### config.mk
export PLATFORM = asap7
export DESIGN_NAME = pe_scheduler
export DESIGN_NICKNAME = d
export VERILOG_FILES = /design/src/rtl/pe_scheduler.sv
export SDC_FILE = /design/constraint.sdc
export NUM_CORES = 1
export LEC_CHECK = 0
export ABC_AREA = 1
export BUFFER_PORTS_ARGS = -buffer_cell BUFx2_ASAP7_75t_R
export CAP_MARGIN = 5
export CORE_MARGIN = 0.75
export CORE_UTILIZATION = 30
export CORNER = TC
export CTS_CLUSTER_SIZE = 10
export DETAILED_ROUTE_END_ITERATION = 8
export SETUP_SLACK_MARGIN = 50.0
export SYNTH_ARGS = -nofsm -noshare
export SYNTH_HDL_FRONTEND = slang
export SYNTH_SLANG_ARGS = --single-unit
export TNS_END_PERCENT = 1
### constraint.sdc
# times in ps, capacitances in fF
create_clock -name clk -period 327 [get_ports clk]
set_input_delay 16.35 -clock clk [delete_from_list [all_inputs] [get_ports clk]]
set_output_delay 16.35 -clock clk [all_outputs]
set_load 1 [all_outputs]
### src/rtl/pe_scheduler.sv
// pe_scheduler: sequences one PE job -- config latch, filter/ifmap/ipsum streams from the GLB
// through a one-word buffer, then opsum write-back, repeated per output column.
module pe_scheduler (
   input  logic        clk,
   input  logic        rst_n,
   input  logic        start,
   input  logic [12:0] cfg,
   input  logic [11:0] filter_base,
   input  logic [11:0] ifmap_base,
   input  logic [11:0] ipsum_base,
   input  logic [11:0] opsum_base,
   output logic        busy,
   output logic        done,
   output logic        mem_rd_en,
   output logic [11:0] mem_raddr,
   input  logic [31:0] mem_rdata,
   output logic        mem_we,
   output logic [11:0] mem_waddr,
   output logic [31:0] mem_wdata,
   output logic        pe_en,
   output logic [12:0] pe_config,
   output logic [31:0] pe_data,
   output logic        filter_valid,
   output logic        ifmap_valid,
   output logic        ipsum_valid,
   input  logic        filter_ready,
   input  logic        ifmap_ready,
   input  logic        ipsum_ready,
   input  logic [31:0] opsum,
   input  logic        opsum_valid,
   output logic        opsum_ready
);
   typedef enum logic [2:0] {IDLE, CFG, FILTER, IFMAP, IPSUM, OPSUM, DONE} state_t;
   state_t      state_q, state_d;
   logic [12:0] cfg_q, cfg_d;
   logic [11:0] fb_q, fb_d, ib_q, ib_d, pb_q, pb_d, ob_q, ob_d;
   logic [11:0] fi_q, fi_d, ii_q, ii_d, pi_q, pi_d, oi_q, oi_d;
   logic [4:0]  left_q, left_d, col_q, col_d;
   logic        pend_q, pend_d, full_q, full_d;
   logic [31:0] buf_q, buf_d;
   logic [2:0]  rs, p, np;
   logic [4:0]  nf, nc;
   logic        stream, rdy, hs, wr, rd, last;
   always_comb begin
      rs = {1'b0, cfg_q[11:10]} + 3'd1;
      p = {1'b0, cfg_q[8:7]} + 3'd1;
      np = cfg_q[12] ? {1'b0, cfg_q[1:0]} + 3'd1 : p;
      nf = {2'b0, p} * {2'b0, rs};
      nc = cfg_q[6:2];
      stream = state_q inside {FILTER, IFMAP, IPSUM};
      rdy = state_q == FILTER ? filter_ready : state_q == IFMAP ? ifmap_ready : ipsum_ready;
      hs = stream && full_q && rdy;
      wr = state_q == OPSUM && opsum_valid;
      // left_q counts words still to hand over, so a single read in flight never overshoots
      last = left_q == 5'd1 && (hs || wr);
      rd = stream && left_q != 5'd0 && !pend_q && !full_q;
      state_d = state_q;
      cfg_d = cfg_q;
      fb_d = fb_q;
      ib_d = ib_q;
      pb_d = pb_q;
      ob_d = ob_q;
      fi_d = fi_q + 12'(rd && state_q == FILTER);
      ii_d = ii_q + 12'(rd && state_q == IFMAP);
      pi_d = pi_q + 12'(rd && state_q == IPSUM);
      oi_d = oi_q + 12'(wr);
      left_d = left_q - 5'(hs || wr);
      col_d = col_q;
      pend_d = rd;
      full_d = pend_q || (full_q && !hs);
      buf_d = pend_q ? mem_rdata : buf_q;
      case (state_q)
         IDLE: if (start) begin
            state_d = CFG;
            cfg_d = cfg;
            fb_d = filter_base;
            ib_d = ifmap_base;
            pb_d = ipsum_base;
            ob_d = opsum_base;
            fi_d = '0;
            ii_d = '0;
            pi_d = '0;
            oi_d = '0;
            col_d = '0;
         end
         CFG: begin
            state_d = FILTER;
            left_d = nf;
         end
         FILTER: if (last) begin
            state_d = nc != 5'd0 ? IFMAP : DONE;
            left_d = {2'b0, rs};
         end
         IFMAP: if (last) begin
            state_d = IPSUM;
            left_d = {2'b0, np};
         end
         IPSUM: if (last) begin
            state_d = OPSUM;
            left_d = {2'b0, np};
         end
         OPSUM: if (last) begin
            col_d = col_q + 5'd1;
            state_d = col_q + 5'd1 == nc ? DONE : IFMAP;
            left_d = 5'd1;
         end
         default: state_d = IDLE;
      endcase
   end
   always_ff @(posedge clk or negedge rst_n)
      if (!rst_n) begin
         state_q <= IDLE;
         cfg_q <= '0;
         fb_q <= '0;
         ib_q <= '0;
         pb_q <= '0;
         ob_q <= '0;
         fi_q <= '0;
         ii_q <= '0;
         pi_q <= '0;
         oi_q <= '0;
         left_q <= '0;
         col_q <= '0;
         pend_q <= 1'b0;
         full_q <= 1'b0;
         buf_q <= '0;
      end else begin
         state_q <= state_d;
         cfg_q <= cfg_d;
         fb_q <= fb_d;
         ib_q <= ib_d;
         pb_q <= pb_d;
         ob_q <= ob_d;
         fi_q <= fi_d;
         ii_q <= ii_d;
         pi_q <= pi_d;
         oi_q <= oi_d;
         left_q <= left_d;
         col_q <= col_d;
         pend_q <= pend_d;
         full_q <= full_d;
         buf_q <= buf_d;
      end
   assign busy = state_q != IDLE;
   assign done = state_q == DONE;
   assign pe_en = state_q == CFG;
   assign pe_config = cfg_q;
   assign pe_data = buf_q;
   assign mem_rd_en = rd;
   assign mem_raddr = state_q == FILTER ? fb_q + fi_q :
                      state_q == IFMAP  ? ib_q + ii_q :
                      state_q == IPSUM  ? pb_q + pi_q : 12'd0;
   assign filter_valid = state_q == FILTER && full_q;
   assign ifmap_valid = state_q == IFMAP && full_q;
   assign ipsum_valid = state_q == IPSUM && full_q;
   assign opsum_ready = state_q == OPSUM;
   assign mem_we = wr;
   assign mem_waddr = wr ? ob_q + oi_q : 12'd0;
   assign mem_wdata = wr ? opsum : 32'd0;
endmodule

==> implementation parameters, run 1 <==
Parameter                              Value

Clock tree
  Number of clock buffers inserted by TritonCTS ... 17
  Root buf cell ... BUFx8_ASAP7_75t_R
  Deepest level of the CTS H-tree ... 4
  Clk sinks ... around 160
  Post-CTS Setup Bufs ... 0
  CTS tree ... built
  Clock latency on the worst-skew pair ... about 84 ps
  Clock Pin Slew Worst Setup and Hold Paths ... between 10 and 15 ps
  Maximum number of buffers from clock root to sink ... 2

GRT
  Maximum number of pins on one net before global-route repair ... a little over 90
  Global-route wire length before repair ... a little under 7000 um
  Remaining global-route overflow ... 0
  Number of global-route vias before repair ... 13700
  Global router's overall resource usage ... under 10%

Status
  Result of the run ... finished, violations left
  Violations in the final reports ... negative setup slack

Synthesis
  Number of instances in the synthesized netlist ... 1329
  Post-synth design cell area ... roughly 170 um2
  Area fraction of the dominant cell type after synthesis ... a little over a third
  Sequential share of the synthesized area ... between 30% and 40%
  Yosys synthesis warning count ... 1
  Count of state elements after synthesis ... roughly 160
  Syn avg cell area ... roughly 0.13 um2
  Library cell with the largest summed area after synthesis ... DFFASRHQNx1_ASAP7_75t_R
  Leading cell types by total area after synthesis ... DFFASRHQNx1_ASAP7_75t_R, NOR2x1_ASAP7_75t_R, NAND2x1_ASAP7_75t_R
  Unique cell type count in the Yosys netlist ... 37

Floorplan
  Rows ... 87
  Die Footprint ... 632 um2
  Initial Util ... 30.2%
  Area inside the core boundary ... 554 um2
  Die span in x ... between 20 and 30 um
  Ports ... about 240
  Overall die height ... ~25 um

Power
  Clock share of power ... between 10% and 20%
  Worst voltage drop across the vdd grid ... just under 0.006 V
  Overall power of the completed layout ... ~3.6 mW
  Total power density per cell area ... ~16000 nW/um2
  Leakage Power ... 186 nW
  Share of total power consumed by net switching ... 40.2%
  Switching power total ... 1.46 mW
  Combinational power share ... a little over half
  Share of power burned in registers ... a little over a quarter
  Internal cell power ... roughly 2.2 mW

Critical path
  CP Cell Sequence ... OR2x2, FAx1, BUFx3, AOI21x1, AO21x2, FAx1, AND3x1, AO221x1, BUFx3
  Kind of critical path ... reg -> out
  Terminus of the critical flop-to-flop path ... col_q[1]$_DFFE_PN0P_
  Family with the most delay on the worst path ... compound AO/OA/AOI/OAI gates
  Worst reg-to-reg path cell count ... 9
  Data arrival time at the worst-slack endpoint ... 402 ps
  Worst-path fanout max ... 3
  Crit path max-delay cell type ... DFFASRHQNx1_ASAP7_75t_R
  Buffers plus inverters on the worst setup path ... 2
  Reg2Reg Launch Point ... state_q[2]$_DFFE_PN0P_
  Nature of the critical path endpoint ... primary output
  Biggest cell delay along the critical path ... 60 ps
  Critical Path Start Type ... flip-flop
  Data required time of the critical path ... just over 300 ps
  R2R setup slack ... -3 ps

Finish
  Share of cells above drive strength 1 ... 41.0%
  Post-route non-filler standard cell count ... between 2000 and 2500
  Number of nets in the final layout ... around 2200
  Antenna Cells ... 0
  Post-synthesis to final-layout area growth ... 37.6%

STA
  Total count of hold-check failures in the final report ... 0
  Minimum setup slack in the final design ... -91.7 ps
  Slew at the pin with the worst max-slew slack ... 233 ps
  Final worst hold slack ... approximately 2.8 ps
  Fin. max-slew vios ... 0
  Post-layout minimum cycle time ... roughly 420 ps
  Setup repair after global routing missed its margin ... true
  Clock Skew ... 7.67 ps
  Upper clock frequency limit ... 2390 MHz
  # setup viols final ... 60
  Worst slew margin relative to its limit ... between 20 and 30%
  Share of the clock period used by the worst path ... 128%
  Setup TNS ... -2219 ps

Routing
  Drt first-iter violations ... 226
  Number of detailed-route iterations in the first pass ... 4
  Number of antenna-violating nets in the routed design ... 0
  Ratio of routed vias to standard cells ... 6.32
  DRC ... 0
  Wire length per cell after detailed routing ... about 1.9 um
  Total Wirelength ... around 4300 um
  Total number of vias ... about 14000

Worst hold path
  Worst hold-check path type ... in -> reg
  Hold path depth ... 3
  End of the worst hold path ... pi_q[10]$_DFF_PN0_
  Hold Startpoint ... start

Place
  HPWL reported at the end of detailed placement ... roughly 3200 um
  Worst slack after detailed placement ... -15.0 ps
  Instance count after placement with tap cells included ... slightly below 2000
  Number of input and output port buffers inserted ... 241
  Weighted congestion reported at the end of routability-driven placement ... 0.562

Job
  Number of max-capacitance violations reported ... 0
layer usage:
metal	vias to the layer above	wire, um	track usage, %
M7	-	0	0
M6	0	0	0
M5	0	115	2.03
M4	156	357	2.49
M3	700	2130	17.3
M2	7758	1690	18.9
M1	5550	-	-
layout make-up:
type                    instances  area (um2)
fillers                      2705         324
repair buffers                613        47.4
tie cells                     156        6.82
multi-input cells             920        96.5
well taps                     174        5.07
inverters                     190        8.56
flip-flops and latches        156        59.1
clock inverters                 7       0.598
clock buffers                  25        6.62
synth_stat cells:
cell                     instances
OR2x2_ASAP7_75t_R                6
AO32x1_ASAP7_75t_R               2
BUFx4f_ASAP7_75t_R               1
TIEHIx1_ASAP7_75t_R              1
AOI211x1_ASAP7_75t_R             1
MAJx2_ASAP7_75t_R                2
NOR3x1_ASAP7_75t_R              11
AO221x1_ASAP7_75t_R              5
OAI22x1_ASAP7_75t_R              3
OR5x1_ASAP7_75t_R                1
NAND2x2_ASAP7_75t_R              2
INVx2_ASAP7_75t_R                2
AND2x4_ASAP7_75t_R               1
OAI21x1_ASAP7_75t_R             76
OR4x1_ASAP7_75t_R                8
BUFx2_ASAP7_75t_R               60
FAx1_ASAP7_75t_R                 9
AND3x1_ASAP7_75t_R             101
XNOR2x2_ASAP7_75t_R             16
AND3x4_ASAP7_75t_R               1
INVx5_ASAP7_75t_R                1
AOI22x1_ASAP7_75t_R              4
AND4x1_ASAP7_75t_R               2
AND5x1_ASAP7_75t_R               2
NOR2x1_ASAP7_75t_R             171
AND2x2_ASAP7_75t_R              43
DFFASRHQNx1_ASAP7_75t_R        156
BUFx5_ASAP7_75t_R                1
XOR2x2_ASAP7_75t_R              47
AOI21x1_ASAP7_75t_R             69
OA21x2_ASAP7_75t_R              55
NAND3x1_ASAP7_75t_R             23
INVx1_ASAP7_75t_R              187
OR3x1_ASAP7_75t_R               18
AO21x1_ASAP7_75t_R             107
NOR2x2_ASAP7_75t_R               6
NAND2x1_ASAP7_75t_R            128
how the worst max path moves through the flow:
stage | startpoint | end | slack (ps) | cells after the start
2_1_floorplan | state_q[2]$_DFFE_PN0P_ | col_q[1]$_DFFE_PN0P_ | -4 | 9
3_3_place_gp | fb_q[0]$_DFFE_PN0P_ | mem_raddr[7] | -13 | 11
3_5_place_dp | fi_q[0]$_DFF_PN0_ | mem_raddr[4] | -15 | 9
4_1_cts | fb_q[0]$_DFFE_PN0P_ | mem_raddr[4] | -104 | 9
5_1_grt | fi_q[0]$_DFF_PN0_ | mem_raddr[4] | -111 | 9
6_report | fb_q[0]$_DFFE_PN0P_ | mem_raddr[4] | -92 | 9
flip-flops by register name (all words and copies together), names as in the netlist, 12 cells and up:
register,flops
fb_q,12
ob_q,12
ib_q,12
pe_data,32
pe_config,13
pb_q,12
pi_q,12
fi_q,12
oi_q,12
ii_q,12
logic make-up (layout without fill, tap and decap cells):
kind of cell	Yosys count	in the layout	synth area share [%]
AO/OA/AOI/OAI	322	322	20.3
XOR/XNOR	63	63	6.03
adder cells (fa/ha/maj)	11	11	1.25
buffers and inverters	252	835	7.76
flip-flops	156	156	35.3
other	1	156	0.0261
AND/OR/NAND/NOR	524	524	29.3
through the flow:
stage               area (um2)  utilization (%)
finish                     231             41.6
global route               231             41.6
CTS                        230             41.5
detailed placement         201             36.3
global placement           201             36.3
floorplan                  174                -
power by group through the flow:
stage	Sequential, mW	Combinational [mW]	Clock [mW]
after floorplan	0.978	1.36	0
after global placement	0.971	1.79	0
after detailed placement	0.973	1.80	0
after CTS	0.964	1.97	0.702
after global routing	0.979	2.08	0.723
final	0.963	1.98	0.692
timing repair:
item                                    CTS  global route
hold endpoints to repair                141             2
endpoints found under the setup margin  181           181
hold buffers                            280             2
pin swaps                                72            32
gates resized for setup                  40            11
gates cloned                              0             0
cell usage in the layout (no fill, tap or decap), types with 10 or more instances in the layout:
master / instances
AOI21x1_ASAP7_75t_R: 69
XNOR2x2_ASAP7_75t_R: 16
INVx1_ASAP7_75t_R: 180
NAND3x1_ASAP7_75t_R: 23
BUFx2_ASAP7_75t_R: 511
BUFx3_ASAP7_75t_R: 88
XOR2x2_ASAP7_75t_R: 47
OAI21x1_ASAP7_75t_R: 76
AND2x2_ASAP7_75t_R: 41
NAND2x1_ASAP7_75t_R: 123
TIEHIx1_ASAP7_75t_R: 156
AO21x1_ASAP7_75t_R: 106
NOR2x1_ASAP7_75t_R: 166
NOR2x2_ASAP7_75t_R: 11
AND3x1_ASAP7_75t_R: 98
NOR3x1_ASAP7_75t_R: 11
OR3x1_ASAP7_75t_R: 18
DFFASRHQNx1_ASAP7_75t_R: 156
BUFx6f_ASAP7_75t_R: 10
OA21x2_ASAP7_75t_R: 55
BUFx16f_ASAP7_75t_R: 16
tightest hold or removal path, cell delays in order:
cell and delay (ps):
BUFx2_ASAP7_75t_R 18, BUFx3_ASAP7_75t_R 44, AOI22x1_ASAP7_75t_R 17
No activity file was read; power rests on OpenSTA's default activity.
==> inputs of run 2 (changes only) <==
--- a/config.mk
+++ b/config.mk
@@ -8,7 +8,6 @@
 export ABC_AREA = 1
 export BUFFER_PORTS_ARGS = -buffer_cell BUFx2_ASAP7_75t_R
 export CAP_MARGIN = 5
-export CORE_MARGIN = 0.75
 export CORE_UTILIZATION = 30
 export CORNER = TC
 export CTS_CLUSTER_SIZE = 10
==> constraint.sdc (replaced) <==
# times in ps, capacitances in fF
create_clock -name clk -period 327 [get_ports clk]
set_input_delay 49.05 -clock clk [delete_from_list [all_inputs] [get_ports clk]]
set_output_delay 49.05 -clock clk [all_outputs]
set_load 1 [all_outputs]
==> run 2 against run 1 <==
  * The run still ends with negative setup slack unresolved
  * Worst hold slack better by 3.1 ps
  * Maximum frequency down 7.9%
  * Clock-buffer cell count down 4
  * Sequential power down 1%
  * Core utilization down 1.0 points
  * Combinational power about the same
  * Cell area down 2.4%
  * Global-route usage down 0.57 points
  * Clock skew up 0.60 ps
  * First-iteration DRC count down 6.6%
  * Total power down 0.65%
  * Critical path type unchanged
  * Highest routed layer unchanged
==> implementation parameters, run 2 (same netlist as run 1, synthesis figures left out) <==
Parameter                              Value

Routing
  Number of antenna-violating nets in the routed design ... 0
  Number of detailed-route iterations in the first pass ... 4
  Wire length per cell after detailed routing ... approximately 2.0 um
  Ratio of routed vias to standard cells ... ~6.3
  Total number of vias ... 13600
  DRC ... 0
  Drt first-iter violations ... 211
  Total Wirelength ... between 4000 and 5000 um

STA
  Setup TNS ... -3136 ps
  Clock Skew ... 8.27 ps
  Worst slew margin relative to its limit ... 31.8%
  Upper clock frequency limit ... 2200 MHz
  Final worst hold slack ... 5.84 ps
  Minimum setup slack in the final design ... -127 ps
  Share of the clock period used by the worst path ... 139%
  Fin. max-slew vios ... 0
  Post-layout minimum cycle time ... around 450 ps
  Setup repair after global routing missed its margin ... true
  Total count of hold-check failures in the final report ... 0
  # setup viols final ... 67
  Slew at the pin with the worst max-slew slack ... 218 ps

Floorplan
  Die span in x ... about 26 um
  Rows ... just under 90
  Overall die height ... roughly 26 um
  Die Footprint ... ~660 um2
  Area inside the core boundary ... 554 um2
  Initial Util ... roughly 30%
  Ports ... 242

Finish
  Number of nets in the final layout ... about 2100
  Share of cells above drive strength 1 ... ~38%
  Top library cells by usage in the layout, fill and taps aside ... BUFx2_ASAP7_75t_R, INVx1_ASAP7_75t_R, NOR2x1_ASAP7_75t_R, BUFx3_ASAP7_75t_R
  Post-route non-filler standard cell count ... between 2000 and 2500
  Post-route cell area ... 225 um2
  Final core utilization ... about two fifths
  Antenna Cells ... 0
  Number of filler cells placed in the layout ... 2758
  Max FFs per register ... 32
  Most common library cell in the layout ignoring fill and taps ... BUFx2_ASAP7_75t_R
  Post-synthesis to final-layout area growth ... 34.3%

Worst hold path
  Hold Startpoint ... ifmap_base[1]
  Worst hold-check path type ... in -> reg
  Hold path depth ... 3
  End of the worst hold path ... ib_q[1]$_DFFE_PN0P_

Place
  Instance count after placement with tap cells included ... 2003
  Number of input and output port buffers inserted ... ~240
  Weighted congestion reported at the end of routability-driven placement ... around 0.57
  Worst slack after detailed placement ... -45.8 ps
  HPWL reported at the end of detailed placement ... 3330 um
  Placed cell area ... between 200 and 250 um2

GRT
  Remaining global-route overflow ... 0
  Number of global-route vias before repair ... ~13000
  Global-route wire length before repair ... between 6000 and 7000 um
  Maximum number of pins on one net before global-route repair ... 66
  Global router's overall resource usage ... under 10%

Critical path
  Worst-path fanout max ... 3
  Data required time of the critical path ... between 200 and 300 ps
  R2R setup slack ... -17 ps
  Data arrival time at the worst-slack endpoint ... about 410 ps
  Terminus of the critical flop-to-flop path ... col_q[1]$_DFFE_PN0P_
  Nature of the critical path endpoint ... primary output
  Critical Path Start Type ... flip-flop
  Biggest cell delay along the critical path ... about 59 ps
  Kind of critical path ... reg -> out
  Reg2Reg Launch Point ... state_q[2]$_DFFE_PN0P_
  Worst reg-to-reg path cell count ... 10
  CP Cell Sequence ... OR2x2, FAx1, BUFx3, AOI21x1, AO21x2, FAx1, AND3x1, AO221x1, BUFx3
  Crit path max-delay cell type ... DFFASRHQNx1_ASAP7_75t_R

Clock tree
  Root buf cell ... BUFx8_ASAP7_75t_R
  Clock latency on the worst-skew pair ... between 80 and 90 ps
  Number of clock buffers inserted by TritonCTS ... 17
  Deepest level of the CTS H-tree ... 4
  Clock Pin Slew Worst Setup and Hold Paths ... about 13 ps
  Clk sinks ... 156
  Maximum number of buffers from clock root to sink ... 2
  CTS tree ... built

Status
  Violations in the final reports ... negative setup slack
  Result of the run ... finished, violations left

Power
  Combinational power share ... 55.0%
  Worst voltage drop across the vdd grid ... ~0.0054 V
  Overall power of the completed layout ... between 3 and 4 mW
  Total power density per cell area ... 16000 nW/um2
  Clock share of power ... between 10% and 20%
  Share of total power consumed by net switching ... 40.2%
  Share of power burned in registers ... 26.3%
  Internal cell power ... 2.16 mW
  Switching power total ... ~1.5 mW
  Leakage Power ... 187 nW

Job
  Number of max-capacitance violations reported ... 0
## run 2: how the worst max path moves through the flow
stage,start,end,slack (ps),depth (start not counted)
global placement,fi_q[0]$_DFF_PN0_,mem_raddr[7],-45,10
detailed placement,fi_q[0]$_DFF_PN0_,mem_raddr[7],-46,10
finish,fb_q[0]$_DFFE_PN0P_,mem_raddr[4],-127,9
floorplan,fi_q[0]$_DFF_PN0_,mem_raddr[7],-33,9
CTS,fb_q[0]$_DFFE_PN0P_,mem_raddr[4],-136,9
global route,fb_q[0]$_DFFE_PN0P_,mem_raddr[4],-149,9
## run 2: power groups by stage
stage	logic, mW	clock network, mW	registers, mW
floorplan	1.36	0	0.978
detailed placement	1.94	0	0.963
CTS	1.99	0.687	0.954
global route	2.09	0.706	0.966
global placement	1.93	0	0.959
finish	1.99	0.674	0.951
## run 2: critical path, delay by kind of cell, from the launching register on
kind | cells | cell delay (ps)
AO/OA/AOI/OAI | 3 | 77
adder cells (fa/ha/maj) | 2 | 79
buffers and inverters | 2 | 52
flip-flops | 1 | 59
AND/OR/NAND/NOR | 2 | 53
## run 2: final cells by class
cell class | instances | area, um2 | area share (%)
multi-input combinational | 920 | 95.6 | 42.5
timing repair buffer | 525 | 42.6 | 18.9
clock buffer | 21 | 6.07 | 2.70
tie | 156 | 6.82 | 3.03
clock inverter | 10 | 1.18 | 0.525
inverter | 190 | 8.50 | 3.78
sequential | 156 | 59.1 | 26.3
tap | 174 | 5.07 | 2.25
## run 2: what timing repair did
item / CTS / global route
pin swaps: 37 / 9
hold buffers: 105 / 12
endpoints found under the hold margin: 117 / 12
endpoints found under the setup margin: 179 / 165
setup buffers: 1 / 0
resized for setup: 27 / 4
## run 2: per-layer routing
metal	vias to the layer above	GRT usage [%]	wire length [um]
M1	5374	-	-
M2	7410	16.8	1570
M3	632	16.8	2140
M4	156	2.03	337
M5	0	2.28	153
M6	0	0	0
M7	-	0	0
==> inputs of run 3 (changes only) <==
==> constraint.sdc (replaced) <==
# times in ps, capacitances in fF
create_clock -name clk -period 520 [get_ports clk]
set_input_delay 78 -clock clk [delete_from_list [all_inputs] [get_ports clk]]
set_output_delay 78 -clock clk [all_outputs]
set_load 1 [all_outputs]
==> run 3 against run 2 <==
  * The run now ends clean
  * Critical path depth is 2 higher
  * Register-to-register slack better by 130 ps
  * Critical path type unchanged
  * Combinational power fell by 47%
  * Die area unchanged
  * Clock power shrank 35%
  * Sequential power down 34%
  * Worst hold slack improved by 0.52 ps
  * Global-route usage is 0.43 points lower
  * Cell area fell by 10%
  * Non-clock buffer count fell by 264
  * Worst setup slack better by 160 ps
  * Via count is 7.8% lower
==> implementation parameters, run 3 (same netlist as run 1, synthesis figures left out) <==
Parameter                              Value

Routing
  Wire length per cell after detailed routing ... 2.11 um
  Ratio of routed vias to standard cells ... approximately 6.6
  Total Wirelength ... 3980 um
  Drt first-iter violations ... approximately 250
  Total number of vias ... 12500
  Number of antenna-violating nets in the routed design ... 0
  DRC ... 0
  Number of detailed-route iterations in the first pass ... 4

Finish
  Most common library cell in the layout ignoring fill and taps ... BUFx2_ASAP7_75t_R
  Number of filler cells placed in the layout ... between 2000 and 3000
  Area used by multi-input combinational logic ... ~95 um2
  Number of nets in the final layout ... ~1800
  Max FFs per register ... 32
  Post-synthesis to final-layout area growth ... 20.4%
  Top library cells by usage in the layout, fill and taps aside ... BUFx2_ASAP7_75t_R, INVx1_ASAP7_75t_R, NOR2x1_ASAP7_75t_R, DFFASRHQNx1_ASAP7_75t_R, TIEHIx1_ASAP7_75t_R
  Reg area ... 59.1 um2
  Antenna Cells ... 0
  Share of cells above drive strength 1 ... 27.8%

Critical path
  Biggest cell delay along the critical path ... 60 ps
  Data required time of the critical path ... ~440 ps
  Family with the most delay on the worst path ... compound AO/OA/AOI/OAI gates
  Crit path max-delay cell type ... DFFASRHQNx1_ASAP7_75t_R
  Worst-path fanout max ... 3
  R2R setup slack ... approximately 110 ps
  CP Cell Sequence ... OR2x2, FAx1, BUFx3, AOI21x1, AO21x2, FAx1, XOR2x2, NOR2x1, AOI21x1, OAI21x1, BUFx2
  Buffers plus inverters on the worst setup path ... 2
  Kind of critical path ... reg -> out
  Nature of the critical path endpoint ... primary output
  Critical Path Start Type ... flip-flop
  Data arrival time at the worst-slack endpoint ... around 400 ps

Power
  Total power density per cell area ... roughly 10000 nW/um2
  Worst voltage drop across the vdd grid ... around 0.0029 V
  Leakage Power ... between 150 and 200 nW

STA
  # setup viols final ... 0
  Post-layout minimum cycle time ... about 480 ps
  Upper clock frequency limit ... just over 2000 MHz
  Share of the clock period used by the worst path ... 92.9%
  Minimum setup slack in the final design ... roughly 37 ps
  Setup repair after global routing missed its margin ... true
  Slew at the pin with the worst max-slew slack ... ~210 ps
  Clock Skew ... just over 10 ps
  Fin. max-slew vios ... 0
  Setup TNS ... 0 ps
  Total count of hold-check failures in the final report ... 0
  Worst slew margin relative to its limit ... between 30 and 40%

Clock tree
  Number of clock buffers inserted by TritonCTS ... 17
  Clk sinks ... 156
  CTS tree ... built
  Root buf cell ... BUFx8_ASAP7_75t_R
  Deepest level of the CTS H-tree ... 4
  Clock Pin Slew Worst Setup and Hold Paths ... between 10 and 15 ps
  Clock latency on the worst-skew pair ... ~85 ps
  Post-CTS Hold Buffers ... 0
  Maximum number of buffers from clock root to sink ... 2

Worst hold path
  Worst hold-check path type ... in -> async

GRT
  Global-route wire length before repair ... 6110 um
  Remaining global-route overflow ... 0
  Number of global-route vias before repair ... approximately 12000
  Global router's overall resource usage ... about 7.4%
  Maximum number of pins on one net before global-route repair ... 94

Floorplan
  Rows ... a little under 90
  Initial Util ... a little under a third
  Ports ... 242
  Overall die height ... between 20 and 30 um
  Die span in x ... 25.6 um
  Area inside the core boundary ... between 500 and 600 um2
  Die Footprint ... around 660 um2

Place
  Weighted congestion reported at the end of routability-driven placement ... between 0.5 and 0.6
  Worst slack after detailed placement ... between 80 and 90 ps
  Number of input and output port buffers inserted ... roughly 240
  HPWL reported at the end of detailed placement ... ~3200 um

Status
  Result of the run ... finished, final reports clean

Job
  Number of max-capacitance violations reported ... 0
run 3: timing repair:
action	CTS	global route
resized for setup	3	0
endpoints found under the setup margin	19	21
cloned	0	0
setup buffers	7	1
pin swaps	9	0
run 3: where the power goes:
part           switching [mW]  internal [mW]
Clock                   0.161          0.274
Combinational           0.568          0.487
Sequential              0.141          0.485
Total                   0.870           1.25
run 3: final timing paths:
path                                         start                 endpoint  cells after the start
max in group asynchronous                    rst_n      fb_q[3]$_DFFE_PN0P_                      2
min in group clk                   filter_base[10]     fb_q[10]$_DFFE_PN0P_                      2
hold / removal                               rst_n      ob_q[6]$_DFFE_PN0P_                      1
setup / recovery               fb_q[0]$_DFFE_PN0P_             mem_raddr[5]                     11
hold reg to reg            pe_data[15]$_DFFE_PN0P_  pe_data[15]$_DFFE_PN0P_                      2
setup reg to reg            state_q[2]$_DFFE_PN0P_     col_q[1]$_DFFE_PN0P_                      9
run 3: layer usage:
layer	routed length, um	up-vias	GRT usage, %
M4	365	157	2.28
M1	-	4845	-
M5	188	0	2.62
M3	1910	608	14.8
M7	0	-	0
M6	0	0	0
M2	1520	6906	16.4
run 3: layout make-up:
type,instances,share of cell area (%)
tie cells,156,3.38
inverters,190,4.18
flip-flops and latches,156,29.3
clock inverters,6,0.368
repair buffers,261,9.65
clock buffers,25,3.31
multi-input cells,920,47.3
well taps,174,2.51
run 3: per-stage QoR:
step	cell area [um2]	total power [mW]	util, %	hold slack [ps]	std cells
finish	202	2.12	36.4	6.37	1888
global route	202	2.21	36.4	6.65	1888
global placement	194	1.67	34.9	69.4	1849
detailed placement	194	1.68	34.9	70.4	1849
floorplan	174	1.47	-	56.8	1484
CTS	202	2.13	36.4	10.0	1887
run 3: worst register-to-register path, stage by stage, from the launching register on:
cell	delay, ps
DFFASRHQNx1_ASAP7_75t_R	92
INVx5_ASAP7_75t_R	27
AND3x1_ASAP7_75t_R	85
OAI21x1_ASAP7_75t_R	31
NOR2x2_ASAP7_75t_R	16
AOI21x1_ASAP7_75t_R	21
NOR2x2_ASAP7_75t_R	31
AOI21x1_ASAP7_75t_R	39
AND2x4_ASAP7_75t_R	39
NOR2x2_ASAP7_75t_R	10
